$ cat config.mk
export PLATFORM = asap7
export DESIGN_NAME = shift_out_stage
export DESIGN_NICKNAME = d
export VERILOG_FILES = /design/src/rtl/shift_out_stage.sv
export SDC_FILE = /design/constraint.sdc
export NUM_CORES = 1
export LEC_CHECK = 0
export BUFFER_PORTS_ARGS = -buffer_cell BUFx2_ASAP7_75t_R
export CAP_MARGIN = 20
export CORE_MARGIN = 1
export CORE_UTILIZATION = 35
export CORNER = TC
export DETAILED_ROUTE_END_ITERATION = 8
export SLEW_MARGIN = 20
export SYNTH_ARGS = -nofsm -noshare
export SYNTH_HDL_FRONTEND = slang
export SYNTH_SLANG_ARGS = --single-unit
export TNS_END_PERCENT = 20
$ cat constraint.sdc
# times in ps, capacitances in fF
create_clock -name clk -period 500 [get_ports clk]
set_clock_uncertainty 15 [all_clocks]
set_input_delay 150 -clock clk [delete_from_list [all_inputs] [get_ports clk]]
set_output_delay 150 -clock clk [all_outputs]
set_load 5 [all_outputs]
$ cat src/rtl/shift_out_stage.sv
// Narrows the widened shifter word to OUT_WIDTH with signed saturation and
// registers it through a 2-entry skid buffer. Optional counter: SHIFT_OUT_STATS_EN.
module shift_out_stage #(
    parameter int IN_WIDTH  = 24,
    parameter int OUT_WIDTH = 16,
    parameter int CNT_WIDTH = 8
) (
    input  logic                 clk,
    input  logic                 rst_n,
    input  logic [IN_WIDTH-1:0]  in_data,
    input  logic                 in_valid,
    output logic                 in_ready,
    output logic [OUT_WIDTH-1:0] out_data,
    output logic                 out_sat,
    output logic                 out_valid,
    input  logic                 out_ready,
    input  logic                 stat_clr,
    output logic [CNT_WIDTH-1:0] sat_count
);

    typedef enum logic [1:0] {
        EMPTY = 2'd0,
        ONE   = 2'd1,
        TWO   = 2'd2
    } state_t;

    state_t                 state_q, state_d;
    logic [OUT_WIDTH-1:0]   main_data_q, main_data_d;
    logic [OUT_WIDTH-1:0]   skid_data_q, skid_data_d;
    logic                   main_sat_q, main_sat_d;
    logic                   skid_sat_q, skid_sat_d;
    logic [OUT_WIDTH-1:0]   narrow_data;
    logic                   narrow_sat;
    logic                   push;
    logic                   pop;

    // Bits that must all match the sign bit for the value to fit OUT_WIDTH.
    logic [IN_WIDTH-OUT_WIDTH:0] upper_bits;
    assign upper_bits = in_data[IN_WIDTH-1:OUT_WIDTH-1];

    always_comb begin
        narrow_sat  = !((&upper_bits) || !(|upper_bits));
        narrow_data = in_data[OUT_WIDTH-1:0];
        if (narrow_sat) begin
            narrow_data = in_data[IN_WIDTH-1] ? {1'b1, {(OUT_WIDTH-1){1'b0}}}
                                              : {1'b0, {(OUT_WIDTH-1){1'b1}}};
        end
    end

    assign in_ready  = (state_q != TWO);
    assign out_valid = (state_q != EMPTY);
    assign push      = in_valid && in_ready;
    assign pop       = out_valid && out_ready;
    assign out_data  = main_data_q;
    assign out_sat   = main_sat_q;

    always_comb begin
        state_d     = state_q;
        main_data_d = main_data_q;
        main_sat_d  = main_sat_q;
        skid_data_d = skid_data_q;
        skid_sat_d  = skid_sat_q;
        case (state_q)
            EMPTY: begin
                if (push) begin
                    main_data_d = narrow_data;
                    main_sat_d  = narrow_sat;
                    state_d     = ONE;
                end
            end
            ONE: begin
                if (push && pop) begin
                    main_data_d = narrow_data;
                    main_sat_d  = narrow_sat;
                end else if (push) begin
                    skid_data_d = narrow_data;
                    skid_sat_d  = narrow_sat;
                    state_d     = TWO;
                end else if (pop) begin
                    state_d     = EMPTY;
                end
            end
            TWO: begin
                if (pop) begin
                    main_data_d = skid_data_q;
                    main_sat_d  = skid_sat_q;
                    state_d     = ONE;
                end
            end
            default: state_d = EMPTY;
        endcase
    end

    always_ff @(posedge clk or negedge rst_n) begin
        if (!rst_n) begin
            state_q     <= EMPTY;
            main_data_q <= '0;
            main_sat_q  <= 1'b0;
            skid_data_q <= '0;
            skid_sat_q  <= 1'b0;
        end else begin
            state_q     <= state_d;
            main_data_q <= main_data_d;
            main_sat_q  <= main_sat_d;
            skid_data_q <= skid_data_d;
            skid_sat_q  <= skid_sat_d;
        end
    end

`ifdef SHIFT_OUT_STATS_EN
    logic [CNT_WIDTH-1:0] sat_count_q, sat_count_d;

    // Clear has priority; the count sticks at all-ones instead of wrapping.
    always_comb begin
        sat_count_d = sat_count_q;
        if (stat_clr) begin
            sat_count_d = '0;
        end else if (push && narrow_sat && (sat_count_q != {CNT_WIDTH{1'b1}})) begin
            sat_count_d = sat_count_q + CNT_WIDTH'(1);
        end
    end

    always_ff @(posedge clk or negedge rst_n) begin
        if (!rst_n) begin
            sat_count_q <= '0;
        end else begin
            sat_count_q <= sat_count_d;
        end
    end

    assign sat_count = sat_count_q;
`else
    logic stat_clr_unused;
    assign stat_clr_unused = stat_clr;
    assign sat_count       = '0;
`endif

endmodule

---- Word-level counts from Yosys, hierarchy flattened ----
Cells that the tools add are included.
word-level totals
  register bits after elaboration ......... 36
  input port bits ......................... 29
  output and inout bits ................... 27
  word-level logic and storage cells ...... 44
operators by class
  equality and inequality tests ........... 8
  mux-type cells .......................... 16
  bitwise logic cells ..................... 1
  reduce and logical (&&, ||, !) cells .... 14
operator list
  operator            count
  $mux 16             5
  $pmux 16 s3         1
  $mux 2              5
  $ne 2x2->1 const B  5
  $reduce_and 9->1    1
  $reduce_or 9->1     1
  $reduce_and 4->1    2
  $pmux 2 s3          1
  $logic_and 1x1->1   3
  $mux 1              3
  $ne 3x3->1 const B  1
  $pmux 1 s3          1
  $reduce_and 3->1    1
  $reduce_bool 3->1   1
  $eq 2x1->1 const B  1
  $eq 2x2->1 const B  1
  $logic_not 1->1     2
  $logic_not 2->1     1
  $reduce_bool 2->1   1
  $logic_or 1x1->1    1
  $not 1->1           1

---- Longest topological paths before layout ----
Gate-level depths: netlist of run 1.
  depth in word-level cells ............... 6
  depth in mapped cells ................... 7
  depth with buffers taken out ............ 4

---- Least setup slack after synthesis of run 1 ----
Ideal clock, no wire load.
  path type ............................... input to register
  start ................................... input port in_data[22]
  end ..................................... register skid_data_q[5]
  library setup time ...................... 28.6 ps
  data arrival time ....................... 322.0 ps
  required time ........................... 456.4 ps
  slack ................................... 134.4 ps
  stages on the path ...................... 7
  path buffers ............................ 3
  cell sequence ........................... OR4x1 OR3x1 BUFx6f AND4x1 BUFx6f BUFx12f AOI221x1
on the way
  cells in the longest elaborated chain, start to end .. 4
  elaborated cells between the ends (all ways) .. 5
  classes of those cells .................. 1 x mux; 4 x reduce/logical
ends and longest elaborated chain
  item                  line  RTL
  start, declared       10    input logic [IN_WIDTH-1:0] in_data,
  $reduce_or 9->1       42    narrow_sat = !((&upper_bits) || !(|upper_bits));
  $logic_not 1->1       42
  $logic_or 1x1->1 (*)  42
  $mux 16 (*)           44    if (narrow_sat) begin
  end signal, assigned  105   skid_data_q <= skid_data_d;
  end, declared         29    logic [OUT_WIDTH-1:0] skid_data_q, skid_data_d;
Mark *: on every way between the ends. The rest lies on a longest branch, timed or not.
A chain may end at the register's enable or synchronous reset.

---- Worst setup path in the final report of run 1 ----
  start ................................... register state_q[1]
  end ..................................... output port in_ready
on the way
  cells in the longest elaborated chain, start to end .. 1
ends and longest elaborated chain
  item                    line  RTL
  start, declared         27    state_t state_q, state_d;
  start signal, assigned  102   state_q <= state_d;
  $ne 2x2->1              50    assign in_ready = (state_q != TWO);
  end, declared           12    output logic in_ready,
Every way passes these cells.

==> run_results.csv, run 1 <==
group,metric,value,unit
outcome,status,"complete, no violations",
synthesis,synth_top_area_share,37.9,%
power,p_comb_share,44.8,%
cells_and_area,antenna_cells,0,
critical_path,crit_chain,"INVx1 > NAND2x1 > BUFx2",
floorplan,core_area,101,um^2
critical_path,cp_slowest_cell,"DFFASRHQNx1",
synthesis,yosys-top-cells-area,"DFFASRHQNx1 38%, AO31x2 10%, AOI221x1 8.5%",
sta,setup_viol,0,
critical_path,arrival,263,ps
power,seqPwrFrac,41.3,%
critical_path,critPathKind,"reg -> out",
cts,cts_tree,"built",
grt,grt_use_m4,1.72,%
grt,grt_usage,6.15,%
drt,firstDrtPassIters,4,
sta,fin_crit,428,ps
synthesis,synthesis.area,36.0,um^2
power,p_clk_share,13.9,%
synthesis,dominantRegCellSynth,"DFFASRHQNx1",
power,power_density,8110,mW/mm^2
power,switching_share,39.0,%
cells_and_area,fill_cells,540,
sta,setup_slack,72.5,ps
job,cap_violations,0,
floorplan,die-width,12.1,um
grt,grt_max_degree,37,
power,p_switching,0.132,mW
synthesis,syn_avg_cell_area,0.153,um^2
sta,post-route-period-util,85.5,%
sta,slew_viol_final,0,
critical_path,crit_path_end_kind,"primary output",
drt,num_vias,2631,
cts,ctsResizeCount,0,
grt,grt_pass1_vias,2436,
synthesis,synth_top_cell_by_area,"DFFASRHQNx1",
cells_and_area,drive_above_1_share,37.2,%
cells_and_area,ff_latch_area,13.6,um^2
critical_path,cp_max_fo,18,
place,dp_cells,370,
drt,final_antenna_net_count,0,
cts,cts-root-buf,"BUFx2",
synthesis,synth.distinct_cells,27,
cts,clock_path_buffers,2,
cells_and_area,final_core_util,41.4,%
floorplan,die_h,12.1,um
min_path,hold_path_class,"reg -> reg",
critical_path,start_kind,"flop",
critical_path,cp.required,335,ps
place,io_buffer_count,46,
synthesis,ys_ff_latch,36,
cts,cts.sinks,36,
cells_and_area,area_delta_synth_final,16.1,%
drt,first_iter_violations,94,
floorplan,die_area,147,um^2
drt,wirelength,725,um
power,p_int,0.207,mW
place,pre_cts_ws,78.9,ps
grt,grtUsagem3,10.9,%
cts,cts_htree_levels,2,
grt,grt-busiest-layer,"M2",
synthesis,ys_seq_area_share,37.9,%
sta,timing.slew.headroom,41.6,%
sta,worst_pin_slew,187,ps
power,peakVddDrop,0.00244,V
drt,routedWlPerCell,1.92,um
synthesis,synthArstFlopShare,100,%
floorplan,start_util,35.7,%
place,placed_area,41.1,um^2
synthesis,syn_inst,235,
synthesis,synth_warnings,1,
grt,overflow,0,
critical_path,slowest_delay,67,ps
place,dp_hpwl,538,um
cts,postCtsSetupBuffers,0,
synthesis,synth.most_common_cell,"INVx1",
floorplan,num_rows,37,
grt,grt_pass1_wl,1190,um
cells_and_area,instances_no_fill,378,
floorplan,ios,56,
power,p_leak,24.3,nW
cts,worstSkewPairLatency,52,ps
grt,use_m2,15.2,%
cts,cts-hold-fix-buffers,0,
sta,timing.fmax,2340,MHz
cells_and_area,nets,332,
cells_and_area,final_cell_area,41.8,um^2
cells_and_area,multiInputGateArea,17.9,um^2
cts,cts_inserted_buffers,5,
place,place_congestion,0.571,
sta,hold_viol_final,0,
cts,clkTransAtPathRegs,31,ps
synthesis,synthTopCellsByCount,"37 x INVx1, 36 x DFFASRHQNx1, 28 x BUFx2, 17 x OA211x2, 16 x AO31x2",
drt,drc,0,
drt,viasPerCell,6.96,
sta,fin_tns_setup,0,ps
sta,rsz0062_at_grt,"no",
==> power groups by stage <==
stage	combinational, mW	sequential (mW)	clock, mW
5_1_grt	0.159	0.142	0.0515
2_1_floorplan	0.125	0.139	0
3_5_place_dp	0.152	0.143	0
4_1_cts	0.153	0.140	0.0484
3_3_place_gp	0.151	0.142	0
6_report	0.152	0.140	0.0471
==> sequential cells by signal (all words and copies together) (netlist names) <==
register	flops
skid_data_q	16
skid_sat_q	1
out_sat	1
state_q	2
out_data	16
==> through the flow <==
step,power (mW),hold slack [ps]
2_1_floorplan,0.265,47.5
6_report,0.339,50.1
3_5_place_dp,0.295,50.9
4_1_cts,0.341,50.3
5_1_grt,0.353,52.1
3_3_place_gp,0.294,50.8
==> logic make-up after synthesis <==
family | share of synthesized area, %
other cells | 0.243
compound gates | 39.7
buf+inv | 12.2
simple gates | 9.96
flops | 37.9
==> final timing paths <==
path | start | to | slack [ps] | depth (start not counted)
setup / recovery | state_q[1] | in_ready | 72 | 3
hold / removal | skid_data_q[4] | skid_data_q[4] | 50 | 1
setup reg to reg | state_q[0] | skid_data_q[9] | 119 | 4
hold reg to reg | skid_data_q[4] | skid_data_q[4] | 50 | 1
max in group asynchronous | rst_n | skid_data_q[8] | 329 | 1
min in group asynchronous | rst_n | skid_data_q[1] | 105 | 1
==> area by class of cell <==
cell class	instances	area share, %
flip-flops and latches	36	32.7
repair buffers	52	9.28
tie cells	44	4.61
multi-input cells	127	42.8
well taps	74	5.16
clock buffers	8	1.64
inverters	37	3.87
==> layout by cell type (no fill, tap or decap), types with 4 or more instances in the layout <==
master,n
DFFASRHQNx1,36
AO21x1,4
OAI21x1,5
INVx1,37
OA211x2,17
NOR2x1,15
BUFx3,6
AO31x2,16
TIEHIx1,36
AND3x1,5
OR3x1,4
TIELOx1,8
BUFx2,53
AOI221x1,15
OA33x2,15
AO221x1,15
NAND2x1,5
==> worst max-delay path, delay by kind of cell (launching register included) <==
family	cells	cell delay (ps)
buffers and inverters	2	97
flip-flops	1	67
AND/OR/NAND/NOR	1	42
==> metal layers <==
layer	routed length, um	vias to the layer above
M7	0	-
M6	0	0
M5	39	0
M4	62	44
M3	328	190
M2	295	1427
M1	-	970
Power figures use the tool's default switching activity.
==> inputs of run 2 (changes only) <==
--- a/config.mk
+++ b/config.mk
@@ -11,6 +11,7 @@
 export CORE_UTILIZATION = 35
 export CORNER = TC
 export DETAILED_ROUTE_END_ITERATION = 8
+export GPL_TIMING_DRIVEN = 0
 export SLEW_MARGIN = 20
 export SYNTH_ARGS = -nofsm -noshare
 export SYNTH_HDL_FRONTEND = slang
==> run_results.csv, run 2 (synthesized netlist as in run 1, its figures left out) <==
group,metric,value,unit
min_path,hold_path_class,"reg -> reg",
critical_path,cp_max_fo,10,
cts,cts_inserted_buffers,5,
sta,timing.slew.headroom,51.0,%
cts,cts.sinks,36,
drt,firstDrtPassIters,4,
floorplan,ios,56,
critical_path,start_kind,"flop",
floorplan,die-width,12.1,um
grt,grt_usage,6.21,%
sta,fin_crit,437,ps
drt,drc,0,
floorplan,core_area,101,um^2
critical_path,cp.required,335,ps
critical_path,cp_common_cell,"BUFx2",
critical_path,cp_slowest_cell,"DFFASRHQNx1",
cells_and_area,antenna_cells,0,
sta,setup_viol,0,
drt,routedWlPerCell,1.85,um
place,dp_hpwl,591,um
drt,m2Wirelength,312,um
grt,grt_pass1_vias,2414,
critical_path,cp_top_family,"buffers and inverters",
cells_and_area,area_delta_synth_final,21.4,%
cts,cts_tree,"built",
grt,grt_max_degree,37,
cts,worstSkewPairLatency,50,ps
sta,rsz0062_at_grt,"no",
cts,clkTransAtPathRegs,28,ps
place,io_buffer_count,46,
sta,timing.fmax,2290,MHz
cts,cts-root-buf,"BUFx2",
drt,viasPerCell,6.62,
cts,ctsResizeCount,0,
cells_and_area,final_common_cell,"BUFx2",
job,cap_violations,0,
critical_path,crit_chain,"BUFx2 > INVx1 > NAND2x1 > BUFx2",
drt,wl_m4,51,um
sta,fin_tns_setup,0,ps
drt,dr_wl_m3,335,um
cells_and_area,drive_above_1_share,41.8,%
critical_path,slowest_delay,72,ps
cells_and_area,final_core_util,43.3,%
cts,cts_htree_levels,2,
sta,worst_pin_slew,157,ps
critical_path,worst-path-buf-inv,3,
drt,first_iter_violations,88,
power,p_leak,27.8,nW
drt,num_vias,2661,
floorplan,num_rows,37,
power,power_density,7600,mW/mm^2
drt,wirelength,743,um
power,peakVddDrop,0.00225,V
outcome,status,"complete, no violations",
floorplan,die_h,12.1,um
cts,cts-hold-fix-buffers,0,
critical_path,critPathKind,"reg -> out",
floorplan,start_util,35.7,%
sta,hold_viol_final,0,
cts,clock_path_buffers,2,
drt,final_antenna_net_count,0,
cells_and_area,final_cell_mix,"79 x BUFx2, 37 x INVx1, 36 x DFFASRHQNx1, 36 x TIEHIx1, 17 x OA211x2",
grt,grt_pass1_wl,1190,um
cells_and_area,nets,359,
critical_path,arrival,272,ps
sta,post-route-period-util,87.4,%
place,place_congestion,0.563,
sta,slew_viol_final,0,
grt,overflow,0,
critical_path,crit_path_end_kind,"primary output",
floorplan,die_area,147,um^2
cts,postCtsSetupBuffers,0,
run 2: cell count changes in the layout (fill, tap and decap cells not counted):
cell     change
BUFx3        -4
BUFx8        -1
BUFx12f      +1
BUFx2       +26
BUFx6f       +2
run 2: final timing paths:
path	start	to	slack [ps]	depth (start not counted)
min in group asynchronous	rst_n	out_data[1]	108	1
max reg2reg	state_q[1]	out_data[2]	189	6
max in group asynchronous	rst_n	skid_data_q[12]	326	1
min	skid_data_q[13]	skid_data_q[13]	49	1
min reg2reg	skid_data_q[13]	skid_data_q[13]	49	1
max	state_q[1]	in_ready	63	4
run 2: area by class of cell:
cell class,instances,area (um^2)
tie,44,1.92
sequential,36,13.6
clock buffer,5,0.365
multi-input combinational,127,17.9
inverter,37,1.62
tap,74,2.16
fill,544,57.2
timing repair buffer,46,3.35
buffer,33,2.77
run 2: worst register-to-register path: stages (launching register included):
cell and delay [ps]:
DFFASRHQNx1 72, BUFx2 39, AND3x1 31, INVx1 24
OAI21x1 35, BUFx3 48, AO31x2 30
run 2: power breakdown:
group	switching (mW)	leakage (nW)	internal (mW)
clock network	0.0242	0.341	0.0103
logic	0.0918	20.9	0.0673
registers	0.0154	6.53	0.123
run 2: through the flow:
stage	hold WS, ps	total power [mW]	cell area, um^2	worst slack, ps	cells
floorplan	47.5	0.265	37.8	134	277
global placement	50.1	0.300	43.3	97.8	397
detailed placement	49.7	0.301	43.3	97.6	397
CTS	49.6	0.335	43.7	61.8	402
global route	50.9	0.347	43.7	45.5	402
finish	48.7	0.332	43.7	62.9	402
run 2: layer usage:
metal | vias up | global-route usage (%) | part of all wire, %
M1 | 1021 | - | -
M2 | 1447 | 14.9 | 42
M7 | - | 0 | 0
M6 | 0 | 0 | 0
M5 | 0 | 2.64 | 5.8
M4 | 38 | 1.45 | 6.9
M3 | 155 | 11.6 | 45
==> inputs of run 3 (changes only) <==
--- a/config.mk
+++ b/config.mk
@@ -5,6 +5,7 @@
 export SDC_FILE = /design/constraint.sdc
 export NUM_CORES = 1
 export LEC_CHECK = 0
+export ABC_AREA = 1
 export BUFFER_PORTS_ARGS = -buffer_cell BUFx2_ASAP7_75t_R
 export CAP_MARGIN = 20
 export CORE_MARGIN = 1
==> run_results.csv, run 3 <==
group,metric,value,unit
outcome,status,"complete, no violations",
drt,viasPerCell,5.62,
drt,first_iter_violations,50,
place,place_congestion,0.520,
cts,cts-hold-fix-buffers,0,
min_path,hp-start,"out_sat",
critical_path,cp.required,335,ps
job,cap_violations,0,
critical_path,crit_path_end_kind,"primary output",
drt,num_vias,2405,
sta,worst_pin_slew,166,ps
power,power_density,8210,mW/mm^2
floorplan,core_area,97.1,um^2
cells_and_area,final_core_util,44.7,%
power,total_power,0.356,mW
critical_path,critPathLaunch,"state_q[1]",
synthesis,synthTopCellsByCount,"40 x INVx1, 36 x DFFASRHQNx1, 32 x AOI21x1, 21 x AO21x1, 21 x NOR2x1",
synthesis,ys_seq_area_share,38.6,%
synthesis,yosys-top-cells-area,"DFFASRHQNx1 39%, AOI21x1 11%, NOR3x1 7.3%",
cts,postCtsSetupBuffers,0,
cells_and_area,final_common_cell,"BUFx2",
synthesis,dominantRegCellSynth,"DFFASRHQNx1",
sta,post-route-period-util,74.9,%
floorplan,die_area,145,um^2
critical_path,r2r_start,"state_q[1]",
floorplan,ios,56,
cts,clkTransAtPathRegs,33,ps
cts,ctsResizeCount,0,
sta,fin_crit,375,ps
cts,cts-root-buf,"BUFx2",
cts,cts_htree_levels,2,
cts,worstSkewPairLatency,52,ps
cells_and_area,nets,384,
sta,hold_viol_final,0,
cells_and_area,area_delta_synth_final,22.6,%
sta,timing.fmax,2670,MHz
drt,firstDrtPassIters,2,
synthesis,ys_ff_latch,36,
sta,whs,44.5,ps
synthesis,syn_inst,260,
grt,grt_usage,6.06,%
cells_and_area,drive_above_1_share,30.9,%
cells_and_area,antenna_cells,0,
drt,final_antenna_net_count,0,
grt,overflow,0,
cts,cts_tree,"built",
critical_path,cp_max_fo,6,
critical_path,arrival,210,ps
synthesis,synth_warnings,1,
synthesis,synth.most_common_cell,"INVx1",
critical_path,start_kind,"flop",
floorplan,start_util,36.4,%
synthesis,syn_avg_cell_area,0.136,um^2
grt,grt_max_degree,37,
cells_and_area,final_cell_mix,"64 x BUFx2, 40 x INVx1, 36 x DFFASRHQNx1, 36 x TIEHIx1, 32 x AOI21x1",
power,p_leak,28.8,nW
place,placed_area,42.7,um^2
sta,timing.slew.headroom,48.2,%
synthesis,synth_top_cell_by_area,"DFFASRHQNx1",
cells_and_area,final_cell_area,43.4,um^2
drt,routedWlPerCell,1.62,um
min_path,hold_path_class,"reg -> reg",
critical_path,critPathKind,"reg -> out",
synthesis,synthesis.area,35.4,um^2
sta,setup_viol,0,
power,peakVddDrop,0.00205,V
sta,slew_viol_final,0,
synthesis,synthArstFlopShare,100,%
drt,drc,0,
synthesis,synth.distinct_cells,23,
sta,fin_tns_setup,0,ps
cts,clock_path_buffers,2,
cts,cts_inserted_buffers,5,
floorplan,num_rows,36,
cts,cts.sinks,36,
grt,grt_pass1_wl,1140,um
floorplan,die-width,12.1,um
synthesis,synth_top_area_share,38.6,%
floorplan,die_h,12.1,um
sta,rsz0062_at_grt,"no",
place,io_buffer_count,46,
drt,wirelength,695,um
place,dp_hpwl,507,um
grt,grt_pass1_vias,2417,
run 3: cell count changes in the layout (fill, tap and decap cells not counted), moves of 15 or more:
cell      delta
OA211x2     -17
BUFx2       -15
OA33x2      -15
AOI221x1    -15
NAND2x1     +15
AOI21x1     +32
AO221x1     -15
AO31x2      -16
NOR3x1      +15
AO21x1      +17
run 3: critical path: stages (launching register included):
cell	delay [ps]
DFFASRHQNx1	84
INVx3	17
NAND2x2	21
BUFx2	34
run 3: final timing paths:
kind | end | slack (ps) | depth (start not counted)
max in group asynchronous | skid_data_q[4] | 326 | 1
max | in_ready | 125 | 3
min reg2reg | out_sat | 45 | 1
min | out_sat | 45 | 1
max reg2reg | out_data[7] | 226 | 5
min in group asynchronous | out_data[12] | 107 | 1
run 3: kinds of logic after synthesis:
kind of cell	share of synthesized area [%]
other cells	0.247
flops	38.6
simple gates	23.6
buf+inv	11.5
compound gates	26.1
run 3: layout make-up:
cell class / count / area (um^2)
fillers: 528 / 53.7
clock inverters: 1 / 0.0729
plain buffers: 22 / 2.23
repair buffers: 46 / 3.35
flip-flops and latches: 36 / 13.6
multi-input cells: 159 / 17.6
well taps: 72 / 2.10
inverters: 41 / 1.82
tie cells: 44 / 1.92
clock buffers: 7 / 0.642
run 3: through the flow:
step,setup WS (ps),instances
floorplan,181,302
global placement,139,420
detailed placement,137,420
CTS,124,428
global route,117,428
finish,125,428
run 3: power breakdown:
part | internal, mW | leakage [nW] | switching (mW)
clock network | 0.0213 | 0.793 | 0.0293
logic | 0.0657 | 21.5 | 0.100
registers | 0.125 | 6.52 | 0.0148
run 3: metal layers:
| metal | track usage [%] | routed length, um |
|---|---|---|
| M6 | 0 | 0 |
| M2 | 13.4 | 283 |
| M7 | 0 | 0 |
| M4 | 1.90 | 46 |
| M5 | 2.24 | 31 |
| M3 | 12.0 | 334 |
